## config.mk

```make
export PLATFORM = ihp-sg13g2
export DESIGN_NAME = jtdd_snd_cmd
export DESIGN_NICKNAME = d
export VERILOG_FILES = /design/src/rtl/jtdd_snd_cmd_pkg.sv /design/src/rtl/jtdd_snd_fifo.sv /design/src/rtl/jtdd_snd_cmd.sv
export SDC_FILE = /design/constraint.sdc
export NUM_CORES = 1
export LEC_CHECK = 0
export BUFFER_PORTS_ARGS = -buffer_cell sg13g2_buf_2
export CAP_MARGIN = 15
export CORE_UTILIZATION = 45
export DETAILED_ROUTE_END_ITERATION = 16
export GPL_TIMING_DRIVEN = 0
export PLACE_DENSITY = 0.65
export SYNTH_ARGS = -nofsm -noshare
export SYNTH_HDL_FRONTEND = slang
export SYNTH_SLANG_ARGS = --single-unit
export TNS_END_PERCENT = 10
```

## constraint.sdc

```tcl
create_clock -name clk -period 3 [get_ports clk]
set_input_delay 0.45 -clock clk [delete_from_list [all_inputs] [get_ports clk]]
set_output_delay 0.45 -clock clk [all_outputs]
set_load 0.02 [all_outputs]
```

## src/rtl/jtdd_snd_cmd_pkg.sv

```systemverilog
// Shared definitions for the main-CPU to sound-CPU command path:
// sequencer state encoding and default sizing parameters.
package jtdd_snd_cmd_pkg;

    typedef enum logic [2:0] {
        ST_IDLE,
        ST_LOAD,
        ST_IRQ,
        ST_WAIT,
        ST_RESET
    } snd_state_t;

    localparam int DEF_AW   = 2;
    localparam int DEF_IRQW = 4;
    localparam int DEF_RSTW = 16;

endpackage

```

## src/rtl/jtdd_snd_fifo.sv

```systemverilog
// Command FIFO: 2^AW byte entries, wrapping pointers and an AW+1 bit fill level.
// All updates are qualified by cen; flush empties the queue and wins over push/pop.
module jtdd_snd_fifo #(
    parameter int AW = 2
) (
    input  logic          clk,
    input  logic          rst_n,
    input  logic          cen,
    input  logic          flush,
    input  logic          push,
    input  logic          pop,
    input  logic [7:0]    din,
    output logic [7:0]    dout,
    output logic          full,
    output logic          empty,
    output logic [AW:0]   level
);

    logic [7:0]    mem [2**AW];
    logic [AW-1:0] wr_ptr, rd_ptr;
    logic          do_push, do_pop;

    assign full    = level == (AW+1)'(2**AW);
    assign empty   = level == '0;
    assign do_push = push & ~full;
    assign do_pop  = pop & ~empty;
    assign dout    = mem[rd_ptr];

    always_ff @(posedge clk or negedge rst_n) begin
        if (!rst_n) begin
            wr_ptr <= '0;
            rd_ptr <= '0;
            level  <= '0;
        end else if (cen) begin
            if (flush) begin
                wr_ptr <= '0;
                rd_ptr <= '0;
                level  <= '0;
            end else begin
                if (do_push) wr_ptr <= wr_ptr + AW'(1);
                if (do_pop)  rd_ptr <= rd_ptr + AW'(1);
                level <= level + (AW+1)'(do_push) - (AW+1)'(do_pop);
            end
        end
    end

    always_ff @(posedge clk) begin
        if (cen && !flush && do_push) mem[wr_ptr] <= din;
    end

endmodule

```

## src/rtl/jtdd_snd_cmd.sv

```systemverilog
// Sound command port: queues main-CPU command bytes, presents them one at a time
// to the sound CPU with a timed interrupt, and controls the sound-CPU reset line.
module jtdd_snd_cmd
    import jtdd_snd_cmd_pkg::*;
#(
    parameter int AW   = DEF_AW,
    parameter int IRQW = DEF_IRQW,
    parameter int RSTW = DEF_RSTW
) (
    input  logic       clk,
    input  logic       rst_n,
    input  logic       cpu_cen,
    input  logic [7:0] cpu_dout,
    input  logic       cmd_we,
    input  logic       rst_we,
    input  logic       latch_rd,
    output logic [7:0] snd_latch,
    output logic       snd_irq,
    output logic       snd_rstb,
    output logic [7:0] status
);

    localparam int IRQ_CW = $clog2(IRQW + 1);
    localparam int RST_CW = $clog2(RSTW + 1);

    snd_state_t        state, state_nxt;
    logic [IRQ_CW-1:0] irq_cnt;
    logic [RST_CW-1:0] rst_cnt;
    logic              rst_req, ovf, rd_l, ack_pend;
    logic              rd_edge, rst_on, rst_off;
    logic              push, pop, flush, full, empty;
    logic [7:0]        fifo_dout;
    logic [AW:0]       level;
    logic [2:0]        lvl3;

    assign rd_edge = latch_rd & ~rd_l;
    assign rst_on  = rst_we & cpu_dout[0];
    assign rst_off = rst_we & ~cpu_dout[0];
    assign lvl3    = 3'(level);
    assign status  = {full, empty, state != ST_IDLE, 2'b00, lvl3};

    jtdd_snd_fifo #(.AW(AW)) u_fifo (
        .clk   (clk),
        .rst_n (rst_n),
        .cen   (cpu_cen),
        .flush (flush),
        .push  (push),
        .pop   (pop),
        .din   (cpu_dout),
        .dout  (fifo_dout),
        .full  (full),
        .empty (empty),
        .level (level)
    );

    always_comb begin
        state_nxt = state;
        push      = 1'b0;
        pop       = 1'b0;
        flush     = 1'b0;
        if (cpu_cen) begin
            if (rst_on) begin
                state_nxt = ST_RESET;
                flush     = 1'b1;
            end else begin
                push = cmd_we && (state != ST_RESET);
                case (state)
                    ST_IDLE:  if (!empty && snd_rstb) state_nxt = ST_LOAD;
                    ST_LOAD: begin
                        pop       = 1'b1;
                        state_nxt = ST_IRQ;
                    end
                    ST_IRQ:   if (irq_cnt == IRQ_CW'(IRQW - 1)) state_nxt = ST_WAIT;
                    ST_WAIT:  if (rd_edge || ack_pend) state_nxt = ST_IDLE;
                    // Release needs both the 0 write and the minimum low time.
                    ST_RESET: if (rst_cnt >= RST_CW'(RSTW - 1) && (!rst_req || rst_off))
                                  state_nxt = ST_IDLE;
                    default:  state_nxt = ST_RESET;
                endcase
            end
        end
    end

    always_ff @(posedge clk or negedge rst_n) begin
        if (!rst_n) begin
            state     <= ST_RESET;
            irq_cnt   <= '0;
            rst_cnt   <= '0;
            rst_req   <= 1'b0;
            ovf       <= 1'b0;
            rd_l      <= 1'b0;
            ack_pend  <= 1'b0;
            snd_latch <= 8'h00;
            snd_irq   <= 1'b0;
            snd_rstb  <= 1'b0;
        end else if (cpu_cen) begin
            state    <= state_nxt;
            rd_l     <= latch_rd;
            snd_irq  <= state_nxt == ST_IRQ;
            snd_rstb <= state_nxt != ST_RESET;
            irq_cnt  <= (state == ST_IRQ) ? irq_cnt + IRQ_CW'(1) : '0;
            ack_pend <= (state == ST_IRQ) && (ack_pend || rd_edge);
            if (pop) snd_latch <= fifo_dout;
            if (rst_on) begin
                rst_cnt <= '0;
                rst_req <= 1'b1;
            end else begin
                if (state == ST_RESET && rst_cnt != RST_CW'(RSTW - 1))
                    rst_cnt <= rst_cnt + RST_CW'(1);
                if (rst_off) rst_req <= 1'b0;
            end
            if (rst_we)
                ovf <= 1'b0;
            else if (cmd_we && state != ST_RESET && full)
                ovf <= 1'b1;
        end
    end

endmodule
```

## ihp-sg13g2_excerpts/config.mk

```make
# From ihp-sg13g2/config.mk (excerpt)
# A value set with ?= is a default, which the design's own settings replace.
export DONT_USE_CELLS += \
sg13g2_lgcp_1 \
sg13g2_sighold \
sg13g2_slgcp_1 \
sg13g2_dfrbp_2
export IO_PLACER_V ?= Metal2
export IO_PLACER_H ?= Metal3
export MIN_ROUTING_LAYER    ?= Metal2
export MAX_ROUTING_LAYER    ?= Metal5
```

## ihp-sg13g2_excerpts/tech.lef

```lef
# From ihp-sg13g2/lef/sg13g2_tech.lef (excerpt)
LAYER Metal2
  TYPE ROUTING ;
  DIRECTION VERTICAL ;
  PITCH 0.48 ;
  WIDTH 0.20 ;
END Metal2
LAYER Metal3
  TYPE ROUTING ;
  DIRECTION HORIZONTAL ;
  PITCH 0.42 ;
  WIDTH 0.20 ;
END Metal3
LAYER Metal4
  TYPE ROUTING ;
  DIRECTION VERTICAL ;
  PITCH 0.48 ;
  WIDTH 0.20 ;
END Metal4
LAYER Metal5
  TYPE ROUTING ;
  DIRECTION HORIZONTAL ;
  PITCH 0.42 ;
  WIDTH 0.20 ;
END Metal5
# From ihp-sg13g2/lef/sg13g2_stdcell.lef (excerpt)
SITE CoreSite
  CLASS CORE ;
  SIZE 0.48 BY 3.78 ;
END CoreSite
```

## ihp-sg13g2_excerpts/setRC.tcl

```tcl
# From ihp-sg13g2/setRC.tcl (excerpt)
# Resistance in kohm and capacitance in pF, per um of wire. Final timing uses extracted values instead.
set_layer_rc -layer Metal2 -resistance 2.53519E-03 -capacitance 1.69121E-04
set_layer_rc -layer Metal3 -resistance 1.54329E-03 -capacitance 1.82832E-04
set_layer_rc -layer Metal4 -resistance 6.31424E-04 -capacitance 1.66454E-04
set_layer_rc -layer Metal5 -resistance 6.84051E-04 -capacitance 8.57431E-05
set_wire_rc -signal -resistance 2.07259E-03 -capacitance 1.73072E-04
set_wire_rc -clock -resistance 2.48603E-03 -capacitance 1.44812E-04
```

## ihp-sg13g2_excerpts/cells.lib

```liberty
/* An excerpt, not the whole library; the values are those that the flow read. It holds, for a
   selection of cell families, the type with the most instances after synthesis of the first run. It
   also covers part of the worst setup path after layout of the first run. Delay tables are given
   for some arcs of that path. Of an arc's conditions, only those that set its delay on the path are
   kept. The other tables are samples, cut to their first index points. Other cells, attributes and
   tables are omitted. */
/* ihp-sg13g2/lib/sg13g2_stdcell_typ_1p20V_25C.lib */
library (sg13g2_stdcell_typ_1p20V_25C) {
  delay_model : table_lookup;
  capacitive_load_unit (1,pf);
  leakage_power_unit : "1pW";
  time_unit : "1ns";
  voltage_unit : "1V";
  nom_temperature : 25;
  nom_voltage : 1.2;
  operating_conditions (sg13g2_stdcell_typ_1p20V_25C) {
    process : 1;
    temperature : 25;
    voltage : 1.2;
  }
  lu_table_template (TIMING_DELAY_7x7ds1) {
    variable_1 : input_net_transition;
    variable_2 : total_output_net_capacitance;
  }
  power_lut_template (passive_POWER_7x1ds1) {
    variable_1 : input_transition_time;
  }
  cell (sg13g2_and2_1) {
    area : 9.072;
    pin (X) {
      direction : "output";
      function : "(A*B)";
      timing () {
        related_pin : "B";
        timing_sense : positive_unate;
        timing_type : combinational;
        cell_fall (TIMING_DELAY_7x7ds1) {
          index_1 ("0.0186, 0.0966, 0.174, 0.3294, 0.6408, 1.263, 2.5074");
          index_2 ("0.001, 0.0234, 0.039, 0.0648, 0.108, 0.18, 0.3");
          values ( \
            "0.0614448, 0.117965, 0.153018, 0.210706, 0.306659, 0.466508, 0.732921", \
            "0.0973659, 0.155017, 0.190214, 0.247848, 0.344, 0.503835, 0.770086", \
            "0.120862, 0.179861, 0.215178, 0.272913, 0.36892, 0.528953, 0.795142", \
            "0.154212, 0.216689, 0.252002, 0.309939, 0.406068, 0.566132, 0.832455", \
            "0.199945, 0.269128, 0.304506, 0.362277, 0.458214, 0.618285, 0.88465", \
            "0.256306, 0.336777, 0.373573, 0.431159, 0.526749, 0.68673, 0.952606", \
            "0.325908, 0.424188, 0.463893, 0.524454, 0.62005, 0.77953, 1.04597" \
          );
        }
      }
    }
    pin (A) {
      direction : "input";
      capacitance : 0.00254256;
    }
    pin (B) {
      direction : "input";
      capacitance : 0.00253612;
    }
  }
  cell (sg13g2_dfrbpq_1) {
    area : 48.9888;
    cell_leakage_power : 510.516;
    pin (Q) {
      direction : "output";
      function : "IQ";
    }
    pin (CLK) {
      direction : "input";
      capacitance : 0.00276968;
      internal_power () {
        rise_power (passive_POWER_7x1ds1) {
          index_1 ("0.0186, 0.0966, 0.174");
          values ( \
            "0.0110468, 0.0106605, 0.0106869" \
          );
        }
      }
    }
    pin (D) {
      direction : "input";
      capacitance : 0.00141962;
    }
    pin (RESET_B) {
      direction : "input";
      capacitance : 0.00508666;
    }
    ff (IQ,IQN) {
      clear : "RESET_B'";
      clocked_on : "CLK";
      next_state : "D";
    }
  }
  cell (sg13g2_mux2_1) {
    area : 18.144;
    cell_leakage_power : 246.339;
    pin (X) {
      direction : "output";
      function : "(!S*A0)+(S*A1)";
      timing () {
        related_pin : "S";
        timing_sense : negative_unate;
        timing_type : combinational;
        when : "(A0 * !A1)";
        cell_fall (TIMING_DELAY_7x7ds1) {
          index_1 ("0.0186, 0.0966, 0.174, 0.3294, 0.6408, 1.263, 2.5074");
          index_2 ("0.001, 0.0234, 0.039, 0.0648, 0.108, 0.18, 0.3");
          values ( \
            "0.138607, 0.204684, 0.240811, 0.299048, 0.395457, 0.555442, 0.821987", \
            "0.171992, 0.237997, 0.274246, 0.332492, 0.428918, 0.58914, 0.855724", \
            "0.193266, 0.259153, 0.295551, 0.353757, 0.450214, 0.610351, 0.876965", \
            "0.223782, 0.289763, 0.326061, 0.384371, 0.480781, 0.640974, 0.90745", \
            "0.268417, 0.334422, 0.370815, 0.429111, 0.525507, 0.685743, 0.952196", \
            "0.330238, 0.396961, 0.433315, 0.491585, 0.588106, 0.748273, 1.01484", \
            "0.412935, 0.481315, 0.517845, 0.576458, 0.672935, 0.833431, 1.0999" \
          );
        }
      }
    }
    pin (A0) {
      direction : "input";
      capacitance : 0.00278055;
    }
    pin (A1) {
      direction : "input";
      capacitance : 0.00288461;
    }
    pin (S) {
      direction : "input";
      capacitance : 0.00505031;
    }
  }
  cell (sg13g2_nand2_1) {
    area : 7.2576;
    cell_leakage_power : 81.2456;
    pin (Y) {
      direction : "output";
      function : "!(A*B)";
    }
    pin (A) {
      direction : "input";
      capacitance : 0.00288593;
    }
    pin (B) {
      direction : "input";
      capacitance : 0.00297812;
    }
  }
  cell (sg13g2_nor2_1) {
    area : 7.2576;
    cell_leakage_power : 82.9235;
    pin (Y) {
      direction : "output";
      function : "!(A+B)";
    }
    pin (A) {
      direction : "input";
      capacitance : 0.00304068;
    }
    pin (B) {
      direction : "input";
      capacitance : 0.00291906;
    }
  }
  cell (sg13g2_nor3_2) {
    area : 16.3296;
    pin (Y) {
      direction : "output";
      function : "!(A+B+C)";
      timing () {
        related_pin : "C";
        timing_sense : negative_unate;
        timing_type : combinational;
        cell_rise (TIMING_DELAY_7x7ds1) {
          index_1 ("0.0186, 0.0966, 0.174, 0.3294, 0.6408, 1.263, 2.5074");
          index_2 ("0.001, 0.0468, 0.078, 0.1296, 0.216, 0.36, 0.6");
          values ( \
            "0.0462979, 0.253526, 0.390759, 0.617562, 0.997037, 1.62928, 2.68308", \
            "0.0695274, 0.282839, 0.420789, 0.648393, 1.02916, 1.66096, 2.71514", \
            "0.0837911, 0.313448, 0.451341, 0.678827, 1.05892, 1.69223, 2.74592", \
            "0.103388, 0.372808, 0.514885, 0.74282, 1.1224, 1.75539, 2.80949", \
            "0.131708, 0.469908, 0.631673, 0.872589, 1.25616, 1.88833, 2.94145", \
            "0.171893, 0.606864, 0.806901, 1.08925, 1.50625, 2.1514, 3.20189", \
            "0.229713, 0.794729, 1.05377, 1.40776, 1.91268, 2.63493, 3.73142" \
          );
        }
      }
    }
    pin (A) {
      direction : "input";
      capacitance : 0.00575969;
    }
    pin (B) {
      direction : "input";
      capacitance : 0.0057518;
    }
    pin (C) {
      direction : "input";
      capacitance : 0.00557185;
    }
  }
  cell (sg13g2_o21ai_1) {
    area : 9.072;
    cell_leakage_power : 126.64;
    pin (Y) {
      direction : "output";
      function : "!((A1+A2)*B1)";
    }
    pin (A1) {
      direction : "input";
      capacitance : 0.00337155;
    }
    pin (A2) {
      direction : "input";
      capacitance : 0.0033406;
    }
    pin (B1) {
      direction : "input";
      capacitance : 0.00320963;
    }
  }
}
```

# After elaboration in Yosys (flattened, before gate mapping)
# Memories as Yosys holds them, arrays and structs flattened. A register that Yosys moved wholly into a read port is not among the register bits.
# Index checks and enable logic that the tools add are counted.
[classes]
n_eq_ne = 10
n_mux = 26
reduce_logical = 25
addsub = 6
bitwise_logic = 9
order_cmp = 1
[ops]
columns = ["operator", "n"]
rows = [
  ["two-way mux 3 bit", 8],
  ["one-hot mux 3 bit (5 select lines)", 1],
  ["== test 3 x 2 -> 1 bit (second input constant)", 4],
  ["two-way mux 1 bit", 11],
  ["two-way mux 5 bit", 2],
  ["AND reduction 2 bit", 5],
  ["two-way mux 2 bit", 4],
  ["nonzero test 2 bit", 4],
  ["logical AND 1 bit", 7],
  ["== test 3 bit (second input constant)", 2],
  ["logical NOT 3 bit", 2],
  ["!= test 3 bit (second input constant)", 2],
  ["adder 5 x 1 -> 5 bit (second input constant)", 1],
  ["AND 1 bit", 5],
  [">= comparator 5 x 4 -> 1 bit (second input constant)", 1],
  ["!= test 5 x 4 -> 1 bit (second input constant)", 1],
  ["adder 2 x 1 -> 2 bit (second input constant)", 2],
  ["logical NOT 1 bit", 4],
  ["NOT 1 bit", 4],
  ["adder 3 x 1 -> 3 bit", 1],
  ["adder 3 x 1 -> 3 bit (second input constant)", 1],
  ["== test 3 x 1 -> 1 bit (second input constant)", 1],
  ["nonzero test 3 bit", 1],
  ["subtractor 3 x 1 -> 3 bit", 1],
  ["logical OR 1 bit", 2],
]
[totals]
n_memories = 1
ff_bits = 23
ramBits = 32
output_inout_bits = 18
in_bits = 14
[mem_list]
columns = ["memory", "depth", "word_bits", "read_ports", "rd_ports_with_merged_regs", "write_ports", "line", "source"]
rows = [
  ["u_fifo.mem", 4, 8, 1, 1, 1, "jtdd_snd_fifo.sv:19", "logic [7:0] mem [2**AW];"],
]

# Longest topological paths before layout
# Gate-level depths: netlist of the first run.
[logic_depth]
ltp_word = 9
depth_mapped = 8
depth_no_buf = 6

# Cells and area by module
# A second synthesis of the first run with hierarchy kept.
[unflattened]
hier_cells = 272
area_unflattened_um2 = 5728.0
[modules_own_cells]
columns = ["module", "area_each_um2", "seq_area_each_um2", "cells_per_inst", "instances"]
rows = [
  ["jtdd_snd_fifo", 3516.3, 1910.6, 150, 1],
  ["jtdd_snd_cmd", 2211.8, 1175.7, 122, 1],
]

# Worst setup path before layout of the first run
# OpenSTA, ideal clock, no wires.
[synth_timing]
kind = "input -> register"
from = "input port cpu_dout[0]"
to = "memory u_fifo.mem[0][0]"
n_path_buf = 2
setup_ns = 0.122
t_required_ns = 2.878
path_stages = 7
t_arrival_ns = 1.429
path_slack_ns = 1.449
cell_sequence = "buf_8 and2_1 buf_4 or3_1 nand2b_2 nor3_2 mux2_1"
[synth_between]
elab_chain_cells = 8
elab_cells_between_ends = 11
classes_between = "6 x mux; 2 x bitwise; 3 x reduce/logical"
[synth_rtl]
columns = ["item", "line", "source"]
rows = [
  ["from (decl)", "jtdd_snd_cmd.sv:13", "input logic [7:0] cpu_dout,"],
  ["AND 1 bit", "jtdd_snd_cmd.sv:37", "assign rst_on = rst_we & cpu_dout[0];"],
  ["two-way mux 1 bit", "jtdd_snd_cmd.sv:62", "if (rst_on) begin"],
  ["two-way mux 1 bit", "jtdd_snd_cmd.sv:61", "if (cpu_cen) begin"],
  ["logical NOT 1 bit", "jtdd_snd_fifo.sv:48", "if (cen && !flush && do_push) mem[wr_ptr] <= din;"],
  ["logical AND 1 bit (2 in a row)", "jtdd_snd_fifo.sv:48", ""],
  ["two-way mux 1 bit", "jtdd_snd_fifo.sv:48", ""],
  ["two-way mux 1 bit (implied by the code)", "jtdd_snd_fifo.sv:48", ""],
  ["to (decl)", "jtdd_snd_fifo.sv:19", ""],
]
# Parallel ways exist; a longest one is shown, timed or not.

# Worst setup path in the final report of the first run
[layout_timing]
from = "input port cpu_dout[0]"
to = "memory u_fifo.mem[0][6]"
[layout_between]
elab_chain_cells = 8
elab_cells_between_ends = 11
classes_between = "6 x mux; 2 x bitwise; 3 x reduce/logical"
[layout_rtl]
columns = ["item", "line"]
rows = [
  ["AND 1 bit (*)", "jtdd_snd_cmd.sv:37"],
  ["two-way mux 1 bit", "jtdd_snd_cmd.sv:62"],
  ["two-way mux 1 bit", "jtdd_snd_cmd.sv:61"],
  ["logical NOT 1 bit", "jtdd_snd_fifo.sv:48"],
  ["logical AND 1 bit", "jtdd_snd_fifo.sv:48"],
  ["logical AND 1 bit (*)", "jtdd_snd_fifo.sv:48"],
  ["two-way mux 1 bit (*)", "jtdd_snd_fifo.sv:48"],
  ["two-way mux 1 bit (implied by the code) (*)", "jtdd_snd_fifo.sv:48"],
]
# Mark *: on every way between the ends. The rest lies on a longest branch, timed or not.

# Cells and area after synthesis of the first run, for the excerpt's cell types
[synth_cell_usage]
columns = ["cell", "n", "total_area_um2"]
rows = [
  ["dfrbpq_1", 63, 3086.3],
  ["mux2_1", 43, 780.2],
  ["nand2_1", 19, 137.9],
  ["o21ai_1", 15, 136.1],
  ["nor2_1", 15, 108.9],
  ["nor3_2", 2, 32.7],
  ["and2_1", 2, 18.1],
  ["other types (24)", 101, 1201.1],
  ["all cells", 260, 5501.2],
]

# Worst setup path after layout of the first run, arc by arc
# Extracted parasitics: loads include the wires, and delays are computed at the effective capacitance, not at the whole load.
[layout_launch]
kind = "input -> register"
input_arrival_ns = 0.4500
[layout_path_arcs]
columns = ["cell", "pins", "edges", "wire_delay_in_ns", "input_slew_ns", "load_cap_pF", "cell_delay_ns", "out_arrival_ns"]
rows = [
  ["buf_8", "A -> X", "fall -> fall", 0.0001, 0.0002, 0.0114, 0.0579, 0.5080],
  ["buf_1", "A -> X", "fall -> fall", 0.0002, 0.0192, 0.0364, 0.1368, 0.6449],
  ["and2_1", "B -> X", "fall -> fall", 0.0002, 0.1178, 0.0040, 0.1116, 0.7567],
  ["buf_4", "A -> X", "fall -> fall", 0.0000, 0.0261, 0.0354, 0.0898, 0.8465],
  ["or3_1", "B -> X", "fall -> fall", 0.0003, 0.0405, 0.0212, 0.2033, 1.0501],
  ["nand2b_2", "A_N -> Y", "fall -> fall", 0.0003, 0.0917, 0.0220, 0.1676, 1.2180],
  ["nor3_2", "C -> Y", "fall -> rise", 0.0003, 0.0850, 0.0706, 0.3821, 1.6004],
  ["mux2_1", "S -> X", "rise -> fall", 0.0025, 0.4611, 0.0032, 0.2493, 1.8522],
]
[layout_path_end]
t_arrival_ns = 1.8523
t_required_ns = 3.2135
path_slack_ns = 1.3612

==> flow_metrics.py, run 1 <==
metrics = {
    "clock_tree": {
        "clk_latency_ns": 0.33,
        "cts_resized": 0,
        "holdBufCountCts": 0,
        "clk_pin_slew_worst_paths_ns": 0.03,
        "clock_sinks": 63,
        "htree_levels": 4,
        "clockBufferDepth": 2,
        "cts_tree": "built",
        "cts_buffers": 17,
        "cts-root-buf": "buf_4",
        "postCtsSetupRepairBufs": 0,
    },
    "timing": {
        "setup_tns_ns": 0,
        "drv_fanout": 1,
        "fin_crit_ns": 1.64,
        "setup_viol": 0,
        "period_share_pct": 54.6,
        "worstMarginPinSlew_ns": 0.461,
        "hold_viol": 0,
        "slew_headroom_pct": 81.6,
        "rsz0062_at_grt": "false",
        "layout_setup_ws_ns": 1.36,
        "timing.final.max_slew_violations": 0,
        "finClkSkew_ns": 0.00418,
        "fmax_ghz": 0.610,
    },
    "global_route": {
        "grt_overflow": 0,
        "grt_pass1_vias": 2264,
        "antenna_found_initial": 0,
        "grt_first_pass_wirelength_mm": 14.4,
        "grt_max_degree": 17,
        "grt_usage_pct": 6.31,
    },
    "die": {
        "die_w_um": 146,
        "core_area_sq_um": 11600,
        "dieHeight_um": 146,
        "tap_cells": 0,
        "dieArea_sq_um": 21200,
        "rows": 28,
        "num_io_pins": 32,
        "initial_core_util_pct": 47.3,
    },
    "final_layout": {
        "layout_common_cells": "dfrbpq_1 (63), mux2_1 (43), tiehi (32)",
        "layoutNonFillerInstCount": 351,
        "drive_above_1_share_pct": 14.5,
        "register_area_sq_um": 3090,
        "fin_util_pct": 55.7,
        "layout_commonest_cell": "dfrbpq_1",
        "n_antenna_cell": 0,
        "nFillCells": 615,
        "final_nets": 366,
        "fin_area_sq_um": 6480,
        "areaGrowthSynthToFinish_pct": 17.7,
        "multi_input_area_sq_um": 2180,
    },
    "placed_design": {
        "dp_slack_ns": 0.995,
        "portBuffers": 27,
        "gp_congestion": 0.468,
        "hpwl_mm": 6.59,
        "post-place-cells": 333,
        "postPlaceCellArea_sq_um": 6080,
    },
    "power_and_ir_drop": {
        "p_leak_nw": 359,
        "power.density_nw_per_um2": 430,
        "vdd_ir_drop_max_mv": 2.67,
    },
    "setup_path": {
        "required_ns": 3.21,
        "crit_type": "primary input to flop",
        "startpoint_type": "primary input",
        "worst_ep_arrival_time_ns": 1.85,
        "worstPathMaxFanout": 8,
        "cp-end-kind": "flop",
    },
    "drt": {
        "via_count": 2059,
        "drc": 0,
        "postRouteWirelength_mm": 8.97,
        "wl_per_cell_um": 25.6,
        "ant_nets": 0,
        "viasPerCell": 5.87,
        "drt_iter0_drc": 68,
        "dr.pass1.iters": 6,
    },
    "job": {
        "max-cap-violations": 0,
    },
    "synth": {
        "yosysWarnings": 1,
        "synthCells": 260,
        "synth_area_per_cell_sq_um": 21.2,
        "netlist-cell-type-count": 31,
        "yosysSeqAreaShare_pct": 56.1,
        "ys_ff_latch": 63,
        "netlist_area_sq_um": 5500,
    },
    "hold_path": {
        "hold_path_class": "flop to flop",
    },
    "outcome": {
        "violations": "fanout limit",
        "status": "finished with violations",
    },
}
-- through the flow --
stage	power (W)	hold slack (ns)
after floorplan	0.00201	0.259
after global routing	0.00292	0.284
after global placement	0.00215	0.272
after CTS	0.00281	0.285
final	0.00279	0.286
after detailed placement	0.00217	0.275
-- worst max-delay path, stage by stage --
cell	delay, ns
buf_8	0.06
buf_1	0.14
and2_1	0.11
buf_4	0.09
or3_1	0.20
nand2b_2	0.17
nor3_2	0.38
mux2_1	0.25
-- per-layer routing --
layer	vias to the layer above	global-route usage [%]	routed length, um
Metal1	1123	-	-
Metal3	18	10.7	4150
Metal2	918	15.0	4710
Metal4	0	0	106
Metal5	-	0	0
-- power by group --
group          internal (W)  switching, W
clock              0.000402      0.000232
sequential          0.00153      0.000107
combinational      0.000297      0.000214
total               0.00223      0.000552
-- cell usage after synthesis (all sizes together) --
| library cell | number | area share (%) |
|---|---|---|
| a21o | 6 | 1.4 |
| a21oi | 11 | 1.8 |
| a221oi | 1 | 0.26 |
| a22oi | 1 | 0.20 |
| and2 | 2 | 0.33 |
| and3 | 2 | 0.46 |
| buf | 16 | 2.8 |
| dfrbpq | 63 | 56 |
| inv | 13 | 1.3 |
| mux2 | 43 | 14 |
| mux4 | 8 | 5.5 |
| nand2 | 19 | 2.5 |
| nand2b | 4 | 0.76 |
| nand3 | 7 | 1.2 |
| nand3b | 3 | 0.69 |
| nand4 | 3 | 0.59 |
| nor2 | 15 | 2.0 |
| nor2b | 4 | 0.66 |
| nor3 | 11 | 2.1 |
| nor4 | 3 | 0.59 |
| o21ai | 15 | 2.5 |
| or2 | 2 | 0.33 |
| or3 | 1 | 0.23 |
| tiehi | 1 | 0.13 |
| tielo | 1 | 0.13 |
| xnor2 | 4 | 1.1 |
| xor2 | 1 | 0.26 |
-- path summary, 6_finish.rpt --
kind / end / slack [ns] / startpoint / depth (start not counted)
worst max-delay path: u_fifo.mem[0][6] / 1.36 / cpu_dout[0] / 8
worst min-delay path: ack_pend / 0.29 / ack_pend / 2
max in group asynchronous: rst_cnt[4] / 2.17 / rst_n / 3
min in group asynchronous: rst_cnt[3] / 0.47 / rst_n / 2
worst min register to register: ack_pend / 0.29 / ack_pend / 2
worst max register to register: u_fifo.mem[0][6] / 1.51 / state[1] / 5
-- registers in the layout, summed over array words and instances, names as in the netlist --
name	cells
u_fifo.mem	32
snd_latch	8
rst_cnt	5
irq_cnt	3
state	3
u_fifo.level	3
u_fifo.rd_ptr	2
u_fifo.wr_ptr	2
ack_pend	1
rd_l	1
rst_req	1
snd_irq	1
snd_rstb	1
-- final cells by class --
type | count | share of cell area (%)
Clock inverter | 1 | 0.0840
Tie cell | 34 | 3.81
Clock buffer | 17 | 6.05
Multi-Input combinational cell | 166 | 33.6
Timing Repair Buffer | 41 | 5.35
Buffer | 16 | 2.38
Sequential cell | 63 | 47.6
Inverter | 13 | 1.09
-- cell families after synthesis --
kind of cell,Yosys count,share of synthesized area (%)
AND/OR/NAND/NOR,76,12.4
XOR/XNOR,5,1.32
AO/OA/AOI/OAI,34,6.13
multiplexers,51,19.7
other,2,0.264
buffers and inverters,29,4.09
flip-flops,63,56.1
(Power assumes the default switching activity.)
==> run 2: changes to the inputs <==
==> constraint.sdc (replaced) <==
create_clock -name clk -period 1.62 [get_ports clk]
set_input_delay 0.243 -clock clk [delete_from_list [all_inputs] [get_ports clk]]
set_output_delay 0.243 -clock clk [all_outputs]
set_load 0.02 [all_outputs]
==> run 2 against run 1 <==
Clock skew is essentially flat. Clock power is 85% higher. Core utilization hardly changed. Sequential share of layout area barely moved. Combinational power is 85% higher. Final area hardly changed. Clock-buffer cell count unchanged. Largest power group unchanged. The run still ends with fanout limit unresolved. Global-route usage stayed put. Sequential cell count is the same. Critical path depth shrank 3.
==> flow_metrics.py, run 2 (synthesized netlist as in run 1, its figures left out) <==
metrics = {
    "timing": {
        "hold_viol": 0,
        "timing.final.max_slew_violations": 0,
        "rsz0062_at_grt": "false",
        "finClkSkew_ns": 0.00460,
        "setup_viol": 0,
        "whs_ns": 0.110,
        "drv_fanout": 1,
        "period_share_pct": 92.3,
        "fmax_ghz": 0.669,
        "fin_crit_ns": 1.50,
        "slew_headroom_pct": 81.3,
        "worstMarginPinSlew_ns": 0.468,
    },
    "setup_path": {
        "crit_family": "simple AND/OR/NAND/NOR gates",
        "worst-path-buf-inv": 0,
        "path_cells": "nor3_1 -> or3_1 -> nand2b_2 -> nor3_2 -> mux2_1",
        "critical_path.max_stage_delay_ns": 0.39,
        "r2r_slack_ns": 0.12,
        "crit_path_top_delay_cell": "nor3_2",
        "reg2regPathDepth": 5,
        "cp-end-kind": "flop",
        "crit_type": "flop to flop",
        "worstPathMaxFanout": 8,
        "startpoint_type": "flop",
        "regToRegStartpoint": "state[1]",
        "required_ns": 1.83,
        "r2r_end": "u_fifo.mem[0][6]",
        "worst_ep_arrival_time_ns": 1.71,
    },
    "drt": {
        "wl_per_cell_um": 25.6,
        "ant_nets": 0,
        "highest_layer": "Metal4",
        "drt_iter0_drc": 71,
        "wl_metal4_um": 117,
        "postRouteWirelength_mm": 8.97,
        "drc": 0,
        "wl_metal2_mm": 4.67,
        "dr.pass1.iters": 6,
        "wl_metal3_mm": 4.18,
        "viasPerCell": 5.87,
        "via_count": 2061,
    },
    "power_and_ir_drop": {
        "intPower_w": 0.00413,
        "power.density_nw_per_um2": 796,
        "vdd_ir_drop_max_mv": 4.94,
        "pwr-share-clk_pct": 22.7,
        "p_leak_nw": 360,
        "swShare_pct": 19.8,
        "combPwrFrac_pct": 18.4,
        "power_frac_seq_pct": 58.9,
        "p_sw_w": 0.00102,
    },
    "die": {
        "initial_core_util_pct": 47.3,
        "rows": 28,
        "die_w_um": 146,
        "core_area_sq_um": 11600,
        "dieArea_sq_um": 21200,
        "num_io_pins": 32,
        "dieHeight_um": 146,
        "tap_cells": 0,
    },
    "placed_design": {
        "post-place-cells": 333,
        "postPlaceCellArea_sq_um": 6080,
        "hpwl_mm": 6.59,
        "gp_congestion": 0.468,
        "portBuffers": 27,
    },
    "final_layout": {
        "layoutNonFillerInstCount": 351,
        "largest_reg_flops": 32,
        "areaGrowthSynthToFinish_pct": 17.8,
        "layout_common_cells": "dfrbpq_1 (63), mux2_1 (43), tiehi (32)",
        "top_register": "u_fifo.mem",
        "n_antenna_cell": 0,
        "final_nets": 366,
        "fin_area_sq_um": 6480,
        "drive_above_1_share_pct": 14.8,
        "reg.largest.list": "u_fifo.mem: 32 flops, snd_latch: 8 flops, rst_cnt: 5 flops",
        "fin_util_pct": 55.7,
        "layout_commonest_cell": "dfrbpq_1",
    },
    "clock_tree": {
        "cts_tree": "built",
        "postCtsSetupRepairBufs": 0,
        "htree_levels": 4,
        "cts_buffers": 17,
        "clockBufferDepth": 2,
        "clk_latency_ns": 0.33,
        "clock_sinks": 63,
        "clk_pin_slew_worst_paths_ns": 0.03,
        "cts-root-buf": "buf_4",
    },
    "global_route": {
        "grt_first_pass_wirelength_mm": 14.4,
        "grt_pass1_vias": 2264,
        "antenna_found_initial": 0,
        "grt_max_degree": 17,
        "grt_overflow": 0,
        "grt_usage_pct": 6.31,
    },
    "job": {
        "max-cap-violations": 0,
    },
    "outcome": {
        "status": "finished with violations",
        "violations": "fanout limit",
    },
    "hold_path": {
        "hold_path_class": "primary input to flop",
        "min_to": "rd_l",
        "worstHoldStart": "latch_rd",
        "hold_depth": 2,
    },
}
==> run 2: cell count changes in the layout (fill, tap and decap cells not counted) <==
cell   previous run  this run
buf_1            26        25
buf_2            27        28
==> run 2: area by class of cell <==
class | instances | area [sq um]
plain buffers | 16 | 154
multi-input cells | 166 | 2180
tie cells | 34 | 247
inverters | 13 | 70.8
clock inverters | 1 | 5.44
fillers | 615 | 5150
clock buffers | 17 | 392
flip-flops and latches | 63 | 3090
repair buffers | 41 | 348
==> run 2: timing repair <==
item                       4_1_cts  5_1_grt
hold buffers                     0        0
gates resized for setup          0        1
setup endpoints to repair        0        1
==> run 2: routing by layer <==
layer | track usage [%] | up-vias
Metal5 | 0 | -
Metal2 | 15.0 | 918
Metal3 | 10.7 | 20
Metal4 | 0 | 0
Metal1 | - | 1123
==> run 2: worst reg2reg max path: cells and delay by family, from the launching register on <==
| kind | cells | stage delay, ns |
|---|---|---|
| simple gates | 4 | 0.88 |
| mux | 1 | 0.25 |
| flops | 1 | 0.25 |
==> run 2: stage by stage <==
stage | setup TNS, ns | worst slack (ns) | total power [W]
finish | 0 | 0.125 | 0.00516
floorplan | 0 | 0.276 | 0.00372
global placement | -0.113 | -0.0184 | 0.00398
detailed placement | -2.44 | -0.178 | 0.00402
global route | 0 | 0.0232 | 0.00540
CTS | 0 | 0.114 | 0.00520
==> run 2: worst max-delay path by stage <==
stage	from	endpoint	slack, ns	depth (start not counted)
final	state[1]	u_fifo.mem[0][6]	0.12	5
after global routing	state[1]	u_fifo.mem[0][3]	0.02	5
after CTS	state[1]	u_fifo.mem[0][4]	0.11	5
after detailed placement	cpu_dout[0]	u_fifo.mem[0][7]	-0.18	8
after global placement	cpu_cen	u_fifo.mem[0][2]	-0.02	6
after floorplan	cpu_dout[0]	u_fifo.mem[0][0]	0.28	7
==> run 2: power groups by stage <==
stage | Combinational, W | Sequential, W | Clock (W)
4_1_cts | 0.000961 | 0.00304 | 0.00120
6_report | 0.000947 | 0.00304 | 0.00117
3_3_place_gp | 0.000917 | 0.00307 | 0
3_5_place_dp | 0.000955 | 0.00306 | 0
5_1_grt | 0.00104 | 0.00309 | 0.00127
2_1_floorplan | 0.000647 | 0.00307 | 0
